--- src/rtl/note_player_if.sv ---
// Note request / status bundle between a melody sequencer and the note player.
// master: sequencer side (drives request); slave: player side (drives status).
interface note_player_if #(
   parameter int CNT_W = 26,
   parameter int DUR_W = 16
);
   logic             start;
   logic             stop;
   logic [CNT_W-1:0] half_period;
   logic [DUR_W-1:0] duration_ms;
   logic             busy;
   logic             done;
   logic             tone_out;

   modport master (
      output start, stop, half_period, duration_ms,
      input  busy, done, tone_out
   );

   modport slave (
      input  start, stop, half_period, duration_ms,
      output busy, done, tone_out
   );
endinterface

--- src/rtl/note_player.sv ---
// Single-note square-wave player: half-period and ms duration latched per request.
// Ports: clk_50MHz, reset_button (sync, active-low), bus (note_player_if.slave).
module note_player #(
   parameter int CNT_W    = 26,
   parameter int DUR_W    = 16,
   parameter int TICK_DIV = 50000
) (
   input logic           clk_50MHz,
   input logic           reset_button,
   note_player_if.slave  bus
);
   localparam int TICK_W = (TICK_DIV > 2) ? $clog2(TICK_DIV) : 1;
   localparam logic [TICK_W-1:0] TICK_MAX = TICK_W'(TICK_DIV - 1);

   localparam logic [0:0] IDLE = 1'b0;
   localparam logic [0:0] PLAY = 1'b1;

   logic [0:0]        state_q;
   logic [CNT_W-1:0]  hp_q;
   logic [DUR_W-1:0]  rem_q;
   logic [CNT_W-1:0]  tone_cnt;
   logic [TICK_W-1:0] tick_cnt;
   logic              tone_q;
   logic              done_q;

   always_ff @(posedge clk_50MHz) begin
      if (!reset_button) begin
         state_q  <= IDLE;
         hp_q     <= '0;
         rem_q    <= '0;
         tone_cnt <= '0;
         tick_cnt <= '0;
         tone_q   <= 1'b0;
         done_q   <= 1'b0;
      end else begin
         done_q <= 1'b0;
         case (state_q)
            IDLE: begin
               // stop in the same cycle drops the request entirely
               if (bus.start && !bus.stop) begin
                  hp_q     <= bus.half_period;
                  rem_q    <= bus.duration_ms;
                  tone_cnt <= '0;
                  tick_cnt <= '0;
                  tone_q   <= 1'b0;
                  if (bus.duration_ms == '0) begin
                     done_q <= 1'b1;
                  end else begin
                     state_q <= PLAY;
                  end
               end
            end
            PLAY: begin
               if (bus.stop) begin
                  state_q  <= IDLE;
                  tone_q   <= 1'b0;
                  tone_cnt <= '0;
                  tick_cnt <= '0;
               end else begin
                  // hp_q == 0 is a rest: counter and output stay parked
                  if (hp_q != '0) begin
                     if (tone_cnt == hp_q) begin
                        tone_cnt <= '0;
                        tone_q   <= ~tone_q;
                     end else begin
                        tone_cnt <= tone_cnt + 1'b1;
                     end
                  end
                  if (tick_cnt == TICK_MAX) begin
                     tick_cnt <= '0;
                     rem_q    <= rem_q - 1'b1;
                     if (rem_q == DUR_W'(1)) begin
                        state_q  <= IDLE;
                        tone_q   <= 1'b0;
                        tone_cnt <= '0;
                        done_q   <= 1'b1;
                     end
                  end else begin
                     tick_cnt <= tick_cnt + 1'b1;
                  end
               end
            end
            default: state_q <= IDLE;
         endcase
      end
   end

   assign bus.busy     = (state_q == PLAY);
   assign bus.done     = done_q;
   assign bus.tone_out = tone_q;
endmodule

--- src/flat_wrapper.sv ---
// flat-port wrapper written by rule: the top's interface ports become plain ports
module note_player_flat 
#(
   parameter int CNT_W    = 26,
   parameter int DUR_W    = 16,
   parameter int TICK_DIV = 50000
)
  (clk_50MHz, reset_button, bus_start, bus_stop, bus_half_period, bus_duration_ms, bus_busy, bus_done, bus_tone_out);
  note_player_if #(.CNT_W(CNT_W), .DUR_W(DUR_W)) bus_i ();
  input logic clk_50MHz;
  input logic reset_button;
  input wire logic [$bits(bus_i.start)-1:0] bus_start;
  input wire logic [$bits(bus_i.stop)-1:0] bus_stop;
  input wire logic [$bits(bus_i.half_period)-1:0] bus_half_period;
  input wire logic [$bits(bus_i.duration_ms)-1:0] bus_duration_ms;
  output wire logic [$bits(bus_i.busy)-1:0] bus_busy;
  output wire logic [$bits(bus_i.done)-1:0] bus_done;
  output wire logic [$bits(bus_i.tone_out)-1:0] bus_tone_out;
  assign bus_i.start = bus_start;
  assign bus_i.stop = bus_stop;
  assign bus_i.half_period = bus_half_period;
  assign bus_i.duration_ms = bus_duration_ms;
  assign bus_busy = bus_i.busy;
  assign bus_done = bus_i.done;
  assign bus_tone_out = bus_i.tone_out;
  note_player #(.CNT_W(CNT_W), .DUR_W(DUR_W), .TICK_DIV(TICK_DIV)) u_core (.clk_50MHz(clk_50MHz), .reset_button(reset_button), .bus(bus_i));
endmodule
--- config.mk ---
export PLATFORM = asap7
export DESIGN_NAME = note_player_flat
export DESIGN_NICKNAME = d
export VERILOG_FILES = /design/src/rtl/note_player_if.sv /design/src/rtl/note_player.sv /design/src/flat_wrapper.sv
export SDC_FILE = /design/constraint.sdc
export NUM_CORES = 1
export LEC_CHECK = 0
export BUFFER_PORTS_ARGS = -buffer_cell BUFx4_ASAP7_75t_R
export CAP_MARGIN = 30
export CORE_AREA = 1 1 11.7 11.9
export CORNER = BC
export CTS_BUF_LIST = BUFx8_ASAP7_75t_R
export DETAILED_ROUTE_END_ITERATION = 12
export DIE_AREA = 0 0 12.7 12.9
export PLACE_DENSITY = 0.87
export SKIP_CTS_REPAIR_TIMING = 1
export SYNTH_ARGS = -nofsm -noshare
export SYNTH_HDL_FRONTEND = slang
export SYNTH_SLANG_ARGS = --single-unit
--- constraint.sdc ---
# times in ps, capacitances in fF
create_clock -name clk_50MHz -period 250 [get_ports clk_50MHz]
set_input_delay 50 -clock clk_50MHz [delete_from_list [all_inputs] [get_ports clk_50MHz]]
set_output_delay 50 -clock clk_50MHz [all_outputs]
set_load 0.5 [all_outputs]
==> impl_results.md, run 1 <==
* Commonest cells after routing, fill and taps aside: DFFHQNx1 (87), BUFx4 (48), INVx1 (36), NAND2x1 (36), AND3x1 (36)
* # nets final at 601
* First-pass GRT wire length at 2.05 mm
* Placed insts at 624
* R2R Setup Slk at 8 ps
* Critical path's largest stage delay at 50 ps
* Pre-Repair DR Iteration Count at 4
* Commonest non-fill, non-tap cell in the layout: DFFHQNx1
* Yosys Warn Count at 1
* Req. time, crit path at 286 ps
* Worst setup SP type: flip-flop
* Leading post-synthesis cells by cell area: DFFHQNx1 (38%), XOR2x2 (6.5%), OA211x2 (6.1%)
* Max transition margin at 73.0%
* Leakage at 50.5 nW
* Outcome: finished, final reports clean
* Root Driver: BUFx8
* Num CTS Buffers at 9
* Slew Limit Fails at 0
* Non-filler cells in the finished layout at 640
* Max clock buf depth at 2
* Reg area at 25.4 um2
* Layer with the highest usage: M2
* Final wirelength at 1.23 mm
* CTS tree: done
* Detail Route Antenna Nets at 0
* CP Class: flip-flop to flip-flop
* Power Density at 15200 nW/um2
* Setup TNS at 0 ps
* CP dominant cell by count: OR4x1
* Seq/Total Area, Yosys at 37.8%
* Post-Syn Area at 67.1 um2
* Max_cap viols at 0
* Core Footprint at 115 um2
* Global Route Usage Sum at 9.50%
* Final Worst Setup Slack at 8.10 ps
* #FFs+latches synth at 87
* Fillers at 590
* Area growth, synth to finish at 14.3%
* Num ports at 49
* Clock sinks at 87
* Iter 0 DRT Violations at 148
* Diode count at 0
* # DRC at 0
* Area of the multi-input gates at 38.3 um2
* Synthesized net count at 545
* Syn Area/Cell at 0.134 um2
* Fmax at 4130 MHz
* Reg clk slew, reported paths at 14 ps
* Top_reg_cell synth: DFFHQNx1
* Skew final at 2.72 ps
* Asr flop ratio synth at 0%
* Top cell type's share of synthesized area at 37.8%
* Peak supply drop at 9.70 mV
* Family with the most delay on the worst path: simple AND/OR/NAND/NOR gates
* CP max-delay cell: DFFHQNx1
* Rows at 40
* Via count at 4646
* Hpwl dp at 919 um
* Worst EP arrival at 278 ps
* Post-Syn Instances at 499
* Vias per cell at 7.26
* M3 Use GR at 20.1%
* Pre-CTS setup slack at 9.80 ps
* Maximum level of the CTS H-tree at 3
* Setup violators final at 0
* M3 wire length at 652 um
* WL M4 at 98 um
* Initial core utilization at 58.4%
* Vias in the first global route at 4536
* Synth area leader: DFFHQNx1
* M2 WL at 437 um
* Die H at 12.9 um
* M2 Usage GRT at 20.6%
* Crit path buffers/inverters at 1
* Fin crit period at 242 ps
* RSZ-0062 raised after global routing: no
* Avg WL per Cell at 1.92 um
* Period utilization at 96.8%
* Clk Latency, worst-skew pair at 42 ps
* Min-Delay Path Class: input pin to flip-flop
* Layout cell share with drive strength beyond 1 at 40.0%
* Worst-path maximum fanout at 16
* Crit-path cells: XOR2x2 > OR4x1 > OR4x1 > OR4x1 > OA221x2 > BUFx6f > AND2x4
* Grt ovf at 0
* Crit end category: flip-flop
* Largest net degree at the start of global routing at 52
* Actual slew at the worst max-slew pin at 86.3 ps
* Die area at 164 um2
* Die Width at 12.7 um
* GR Util M4 at 2.45%
* PortBufs at 48
* Final hold vios at 0
* Synth unique cells at 29
* Routability Congestion at 0.585
-- worst reg2reg max path: cells and delay by family, from the launching register on --
family                    cells  stage delay, ps
AOI/OAI and AO/OA             1              33
xor gates and xnor gates      1              25
buffers and inverters         1              20
DFF                           1              50
and+or+nand+nor               4             108
-- synthesized netlist by cell type (11+ instances only) --
master    instances
DFFHQNx1         87
AND3x1           36
INVx1            36
NAND2x1          36
OA211x2          35
AO21x1           28
XOR2x2           27
OR4x1            22
AND2x2           21
BUFx2            21
OA21x2           17
AND4x1           16
OR3x1            16
AOI21x1          15
AND2x4           14
OAI21x1          12
XNOR2x2          12
NOR2x1           11
-- registers in the layout, indices dropped and copies added, names as in the netlist --
name / cells
u_core.bus.busy: 1
u_core.bus.done: 1
u_core.hp_q: 26
u_core.tone_cnt: 26
u_core.bus.tone_out: 1
u_core.tick_cnt: 16
u_core.rem_q: 16
-- cell type report --
type	count	area share, %
Sequential cell	87	33.1
Inverter	36	2.05
Clock inverter	6	0.552
Tap cell	80	3.04
Multi-Input combinational cell	353	50.0
Clock buffer	10	2.28
Timing Repair Buffer	68	8.98
-- logic make-up (layout without fill, tap and decap cells) --
group	count (synthesis)	after routing	share of synthesized area [%]
buffers and inverters	59	120	5.06
and+or+nand+nor	195	195	28.1
xor gates and xnor gates	39	39	9.32
DFF	87	87	37.8
AOI/OAI and AO/OA	119	119	19.7
-- routing by layer --
metal  share of wire, %  up-vias
M3                   53      225
M7                    0        -
M2                   36     2490
M4                  8.0       43
M1                    -     1888
M6                    0        0
M5                  3.0        0
-- worst paths after layout --
path / from / end / depth (start not counted)
worst max register to register: u_core.tone_cnt[8]$_SDFFE_PN0P_ / u_core.tone_cnt[21]$_SDFFE_PN0P_ / 7
worst min register to register: u_core.tick_cnt[11]$_SDFFE_PN0P_ / u_core.tick_cnt[11]$_SDFFE_PN0P_ / 2
worst min-delay path: bus_half_period[5] / u_core.hp_q[5]$_SDFFE_PN0P_ / 2
worst max-delay path: u_core.tone_cnt[8]$_SDFFE_PN0P_ / u_core.tone_cnt[21]$_SDFFE_PN0P_ / 7
-- through the flow --
stage / total power [mW] / cell area [um2] / utilization, % / hold WS (ps)
final: 1.16 / 76.7 / 66.7 / 33.7
after global routing: 1.19 / 76.7 / 66.7 / 30.7
after CTS: 1.17 / 76.7 / 66.7 / 32.5
after detailed placement: 0.795 / 74.5 / 64.8 / 48.1
after global placement: 0.793 / 74.5 / 64.8 / 47.5
after floorplan: 0.748 / 67.1 / - / 46.2
-- power breakdown --
part	internal, mW	switching (mW)
clock	0.192	0.191
sequential	0.551	0.0225
combinational	0.115	0.0910
Note: power is estimated with default switching activity, not from simulation.
==> run 2, diff against run 1 <==
Settings changed: PLACE_DENSITY 0.87 to 0.82.
==> impl_results.md, run 2 (synthesis gave the netlist of run 1 again) <==
* Final Worst Setup Slack at 5.48 ps (-2.63 ps)
* Crit end category: flip-flop
* Leakage at 51.8 nW (+2.5%)
* Total power at 1.17 mW (+1.1%)
* Hold_ws at 34.1 ps (+0.385 ps)
* M2 WL at 462 um (+5.7%)
* Largest registers: u_core.hp_q: 26 flops, u_core.tone_cnt: 26 flops
* Final hold vios at 0 (unchanged)
* Worst EP arrival at 281 ps (+2 ps)
* Setup violators final at 0 (unchanged)
* RSZ-0062 raised after global routing: no
* Die Width at 12.7 um (unchanged)
* Max_cap viols at 0 (unchanged)
* Final wirelength at 1.27 mm (+3.2%)
* Pre-CTS setup slack at 10.0 ps (+0.233 ps)
* # nets final at 611 (+1.7%)
* Max transition margin at 77.5% (+4.5 points)
* Num ports at 49 (unchanged)
* Detail Route Antenna Nets at 0 (unchanged)
* M3 wire length at 673 um (+3.2%)
* Initial core utilization at 58.4% (unchanged)
* Peak supply drop at 8.08 mV (-17%)
* Layout cell share with drive strength beyond 1 at 40.7% (+0.70 points)
* Power Density at 15100 nW/um2 (-0.14%)
* Hpwl dp at 949 um (+3.2%)
* Clk Latency, worst-skew pair at 42 ps (about the same)
* CP Class: flip-flop to flip-flop
* Routability Congestion at 0.583 (-0.31%)
* Global Route Usage Sum at 9.87% (+0.36 points)
* Placed insts at 634 (+1.6%)
* Core Footprint at 115 um2 (unchanged)
* Die area at 164 um2 (unchanged)
* Largest net degree at the start of global routing at 32 (-38%)
* Min-Delay Path Class: input pin to flip-flop
* Max clock buf depth at 2 (unchanged)
* Via count at 4809 (+3.5%)
* Slew Limit Fails at 0 (unchanged)
* Fmax at 4090 MHz (-1.1%)
* Commonest cells after routing, fill and taps aside: DFFHQNx1 (87), BUFx4 (48), INVx1 (38)
* Outcome: finished, final reports clean
* Final Util at 67.5% (+0.80 points)
* Skew final at 2.69 ps (-0.0297 ps)
* Avg WL per Cell at 1.95 um (+1.6%)
* Placed inst area at 75.4 um2 (+1.2%)
* Root Driver: BUFx8
* Iter 0 DRT Violations at 108 (-27%)
* PortBufs at 48 (unchanged)
* Diode count at 0 (unchanged)
* Commonest non-fill, non-tap cell in the layout: DFFHQNx1
* CTS tree: done
* Actual slew at the worst max-slew pin at 71.9 ps (-14.3 ps)
* Cell area after layout at 77.6 um2 (+1.2%)
* Grt ovf at 0 (unchanged)
* Area growth, synth to finish at 15.6%
* Maximum level of the CTS H-tree at 3 (unchanged)
* Reg clk slew, reported paths at 13 ps (about the same)
* Clock sinks at 87 (unchanged)
* Num CTS Buffers at 9 (unchanged)
* Vias per cell at 7.40 (+1.9%)
* Period utilization at 97.8% (+1.1 points)
* Worst-path maximum fanout at 12 (-4)
* Die H at 12.9 um (unchanged)
* Rows at 40 (unchanged)
* # DRC at 0 (unchanged)
* First-pass GRT wire length at 2.12 mm (+3.4%)
* Setup TNS at 0 ps (unchanged)
* Vias in the first global route at 4698 (+3.6%)
* Fin crit period at 245 ps (+2.63 ps)
* WL M4 at 90 um (-8.2%)
* Non-filler cells in the finished layout at 650 (+1.6%)
* Worst setup SP type: flip-flop
* Req. time, crit path at 286 ps (about the same)
* Pre-Repair DR Iteration Count at 4 (unchanged)
[run 2: critical path, stage by stage, from the launching register on]
cell and delay, ps:
DFFHQNx1 46, XOR2x2 25, OR4x1 24, OR5x1 26, OR4x1 36, OA221x2 38
BUFx6f 22, AND2x4 18
[run 2: where the power goes]
group          internal (mW)  leakage [nW]  switching, mW  total [mW]
sequential             0.551          14.2         0.0222       0.574
combinational          0.118          35.7         0.0926       0.210
clock                  0.206          1.84          0.185       0.390
[run 2: worst paths after layout]
kind | startpoint | end | slack [ps] | depth (start not counted)
max | u_core.hp_q[6]$_SDFFE_PN0P_ | u_core.tone_cnt[21]$_SDFFE_PN0P_ | 5 | 7
min | bus_half_period[9] | u_core.hp_q[9]$_SDFFE_PN0P_ | 34 | 2
max reg2reg | u_core.hp_q[6]$_SDFFE_PN0P_ | u_core.tone_cnt[21]$_SDFFE_PN0P_ | 5 | 7
min reg2reg | u_core.tick_cnt[11]$_SDFFE_PN0P_ | u_core.tick_cnt[11]$_SDFFE_PN0P_ | 49 | 2
[run 2: cell type report]
| type | count | area, um2 |
|---|---|---|
| timing repair buffer | 78 | 7.76 |
| multi-input combinational | 353 | 38.3 |
| clock buffer | 11 | 1.92 |
| clock inverter | 5 | 0.292 |
| sequential | 87 | 25.4 |
| inverter | 36 | 1.57 |
| tap | 80 | 2.33 |
| fill | 569 | 37.3 |
[run 2: routing by layer]
layer / vias up / track usage, % / part of all wire, %
M7: - / 0 / 0
M6: 0 / 0 / 0
M5: 0 / 3.28 / 3.0
M4: 46 / 2.26 / 7.1
M3: 252 / 21.2 / 53
M2: 2603 / 21.2 / 37
M1: 1908 / - / -
==> run 3, diff against run 2 <==
==> constraint.sdc (replaced) <==
# times in ps, capacitances in fF
create_clock -name clk_50MHz -period 250 [get_ports clk_50MHz]
set_input_delay 25 -clock clk_50MHz [delete_from_list [all_inputs] [get_ports clk_50MHz]]
set_output_delay 25 -clock clk_50MHz [all_outputs]
set_load 0.5 [all_outputs]
==> impl_results.md, run 3 (synthesis gave the netlist of run 1 again) <==
* Outcome: finished, final reports clean
* Num CTS Buffers at 9 (unchanged)
* Peak supply drop at 10.9 mV (+35%)
* Actual slew at the worst max-slew pin at 83.3 ps (+11.3 ps)
* Iter 0 DRT Violations at 139 (+29%)
* Vias per cell at 7.29 (-1.5%)
* Num ports at 49 (unchanged)
* Diode count at 0 (unchanged)
* Rows at 40 (unchanged)
* RSZ-0062 raised after global routing: no
* CP Class: flip-flop to flip-flop
* Commonest non-fill, non-tap cell in the layout: DFFHQNx1
* Crit path buffers/inverters at 1 (unchanged)
* Routability Congestion at 0.567 (-2.7%)
* Crit-path cells: XOR2x2 > OR4x1 > OR5x1 > OR4x1 > OA221x2 > BUFx3 > AND2x4
* Pre-Repair DR Iteration Count at 4 (unchanged)
* Worst-path maximum fanout at 10 (-2)
* Family with the most delay on the worst path: simple AND/OR/NAND/NOR gates
* First-pass GRT wire length at 2.11 mm (-0.57%)
* Die area at 164 um2 (unchanged)
* Power Density at 15200 nW/um2 (+0.40%)
* Skew final at 3.81 ps (+1.12 ps)
* Largest net degree at the start of global routing at 52 (+63%)
* Worst setup SP type: flip-flop
* Period utilization at 96.3% (-1.5 points)
* CTS tree: done
* Die H at 12.9 um (unchanged)
* Detail Route Antenna Nets at 0 (unchanged)
* Clock sinks at 87 (unchanged)
* Leakage at 50.8 nW (-1.9%)
* Vias in the first global route at 4684 (-0.30%)
* CP max-delay cell: DFFHQNx1
* Hpwl dp at 959 um (+1.1%)
* Via count at 4702 (-2.2%)
* Final hold vios at 0 (unchanged)
* Fillers at 576 (+1.2%)
* Grt ovf at 0 (unchanged)
* Global Route Usage Sum at 9.79% (-0.071 points)
* # DRC at 0 (unchanged)
* Root Driver: BUFx8
* CP dominant cell by count: OR4x1
* Crit end category: flip-flop
* Avg WL per Cell at 1.97 um (+1.3%)
* # nets final at 606 (-0.82%)
* Area growth, synth to finish at 14.6%
* Initial core utilization at 58.4% (unchanged)
* Maximum level of the CTS H-tree at 3 (unchanged)
* Core Footprint at 115 um2 (unchanged)
* Max clock buf depth at 2 (unchanged)
* Fmax at 4150 MHz (+1.5%)
* Total power at 1.17 mW (-0.47%)
* Layout cell share with drive strength beyond 1 at 40.5% (-0.17 points)
* Clk Latency, worst-skew pair at 43 ps (about the same)
* Slew Limit Fails at 0 (unchanged)
* Setup TNS at 0 ps (unchanged)
* Setup violators final at 0 (unchanged)
* Die Width at 12.7 um (unchanged)
* Reg clk slew, reported paths at 15 ps (+2 ps)
* Critical path's largest stage delay at 49 ps (+4 ps)
* Largest registers: u_core.hp_q: 26 flops, u_core.tone_cnt: 26 flops
* PortBufs at 48 (unchanged)
* Max_cap viols at 0 (unchanged)
* Final wirelength at 1.27 mm (+0.55%)
* Worst EP arrival at 279 ps (-2 ps)
* Commonest cells after routing, fill and taps aside: DFFHQNx1 (87), BUFx4 (48), INVx1 (36), NAND2x1 (36), AND3x1 (36)
* Min-Delay Path Class: input pin to flip-flop
* Fin crit period at 241 ps (-3.66 ps)
* Max transition margin at 74.0% (-3.5 points)
* Req. time, crit path at 288 ps (+2 ps)
[run 3: worst paths after layout]
kind	from	endpoint	slack (ps)	cells after the start
setup / recovery	u_core.tone_cnt[6]$_SDFFE_PN0P_	u_core.tone_cnt[23]$_SDFFE_PN0P_	9	7
hold / removal	bus_half_period[5]	u_core.hp_q[5]$_SDFFE_PN0P_	7	2
setup reg to reg	u_core.tone_cnt[6]$_SDFFE_PN0P_	u_core.tone_cnt[23]$_SDFFE_PN0P_	9	7
hold reg to reg	u_core.tick_cnt[11]$_SDFFE_PN0P_	u_core.tick_cnt[11]$_SDFFE_PN0P_	48	2
[run 3: worst reg2reg max path, stage by stage, from the launching register on]
cell	delay, ps
DFFHQNx1	49
XOR2x2	24
OR4x1	25
OR5x1	26
OR4x1	36
OA221x2	33
BUFx3	24
AND2x4	19
[run 3: per-layer routing]
metal | vias up | global-route usage, % | wire [um]
M7 | - | 0 | 0
M6 | 0 | 0 | 0
M5 | 0 | 2.32 | 36
M4 | 44 | 2.93 | 97
M3 | 261 | 21.2 | 671
M2 | 2499 | 20.9 | 466
M1 | 1898 | - | -
[run 3: report_power, final]
| part | total, mW | switching, mW | internal, mW |
|---|---|---|---|
| combinational | 0.207 | 0.0910 | 0.116 |
| sequential | 0.573 | 0.0231 | 0.550 |
| clock | 0.388 | 0.209 | 0.180 |
[run 3: layout make-up]
type | count | area, um2 | area share (%)
inverters | 36 | 1.57 | 2.05
multi-input cells | 353 | 38.3 | 49.8
clock buffers | 9 | 1.57 | 2.05
well taps | 80 | 2.33 | 3.03
clock inverters | 7 | 0.583 | 0.758
repair buffers | 73 | 7.14 | 9.29
flip-flops and latches | 87 | 25.4 | 33.0
[run 3: per-stage QoR]
step	cells	worst slack [ps]	hold WS [ps]	instance area, um2	utilization, %
CTS	645	11.5	7.23	76.9	66.9
finish	645	9.14	6.98	76.9	66.9
global route	645	3.55	5.66	76.9	66.9
global placement	629	16.8	47.4	74.8	65.1
floorplan	499	14.8	36.1	67.1	-
detailed placement	629	13.3	47.8	74.8	65.1
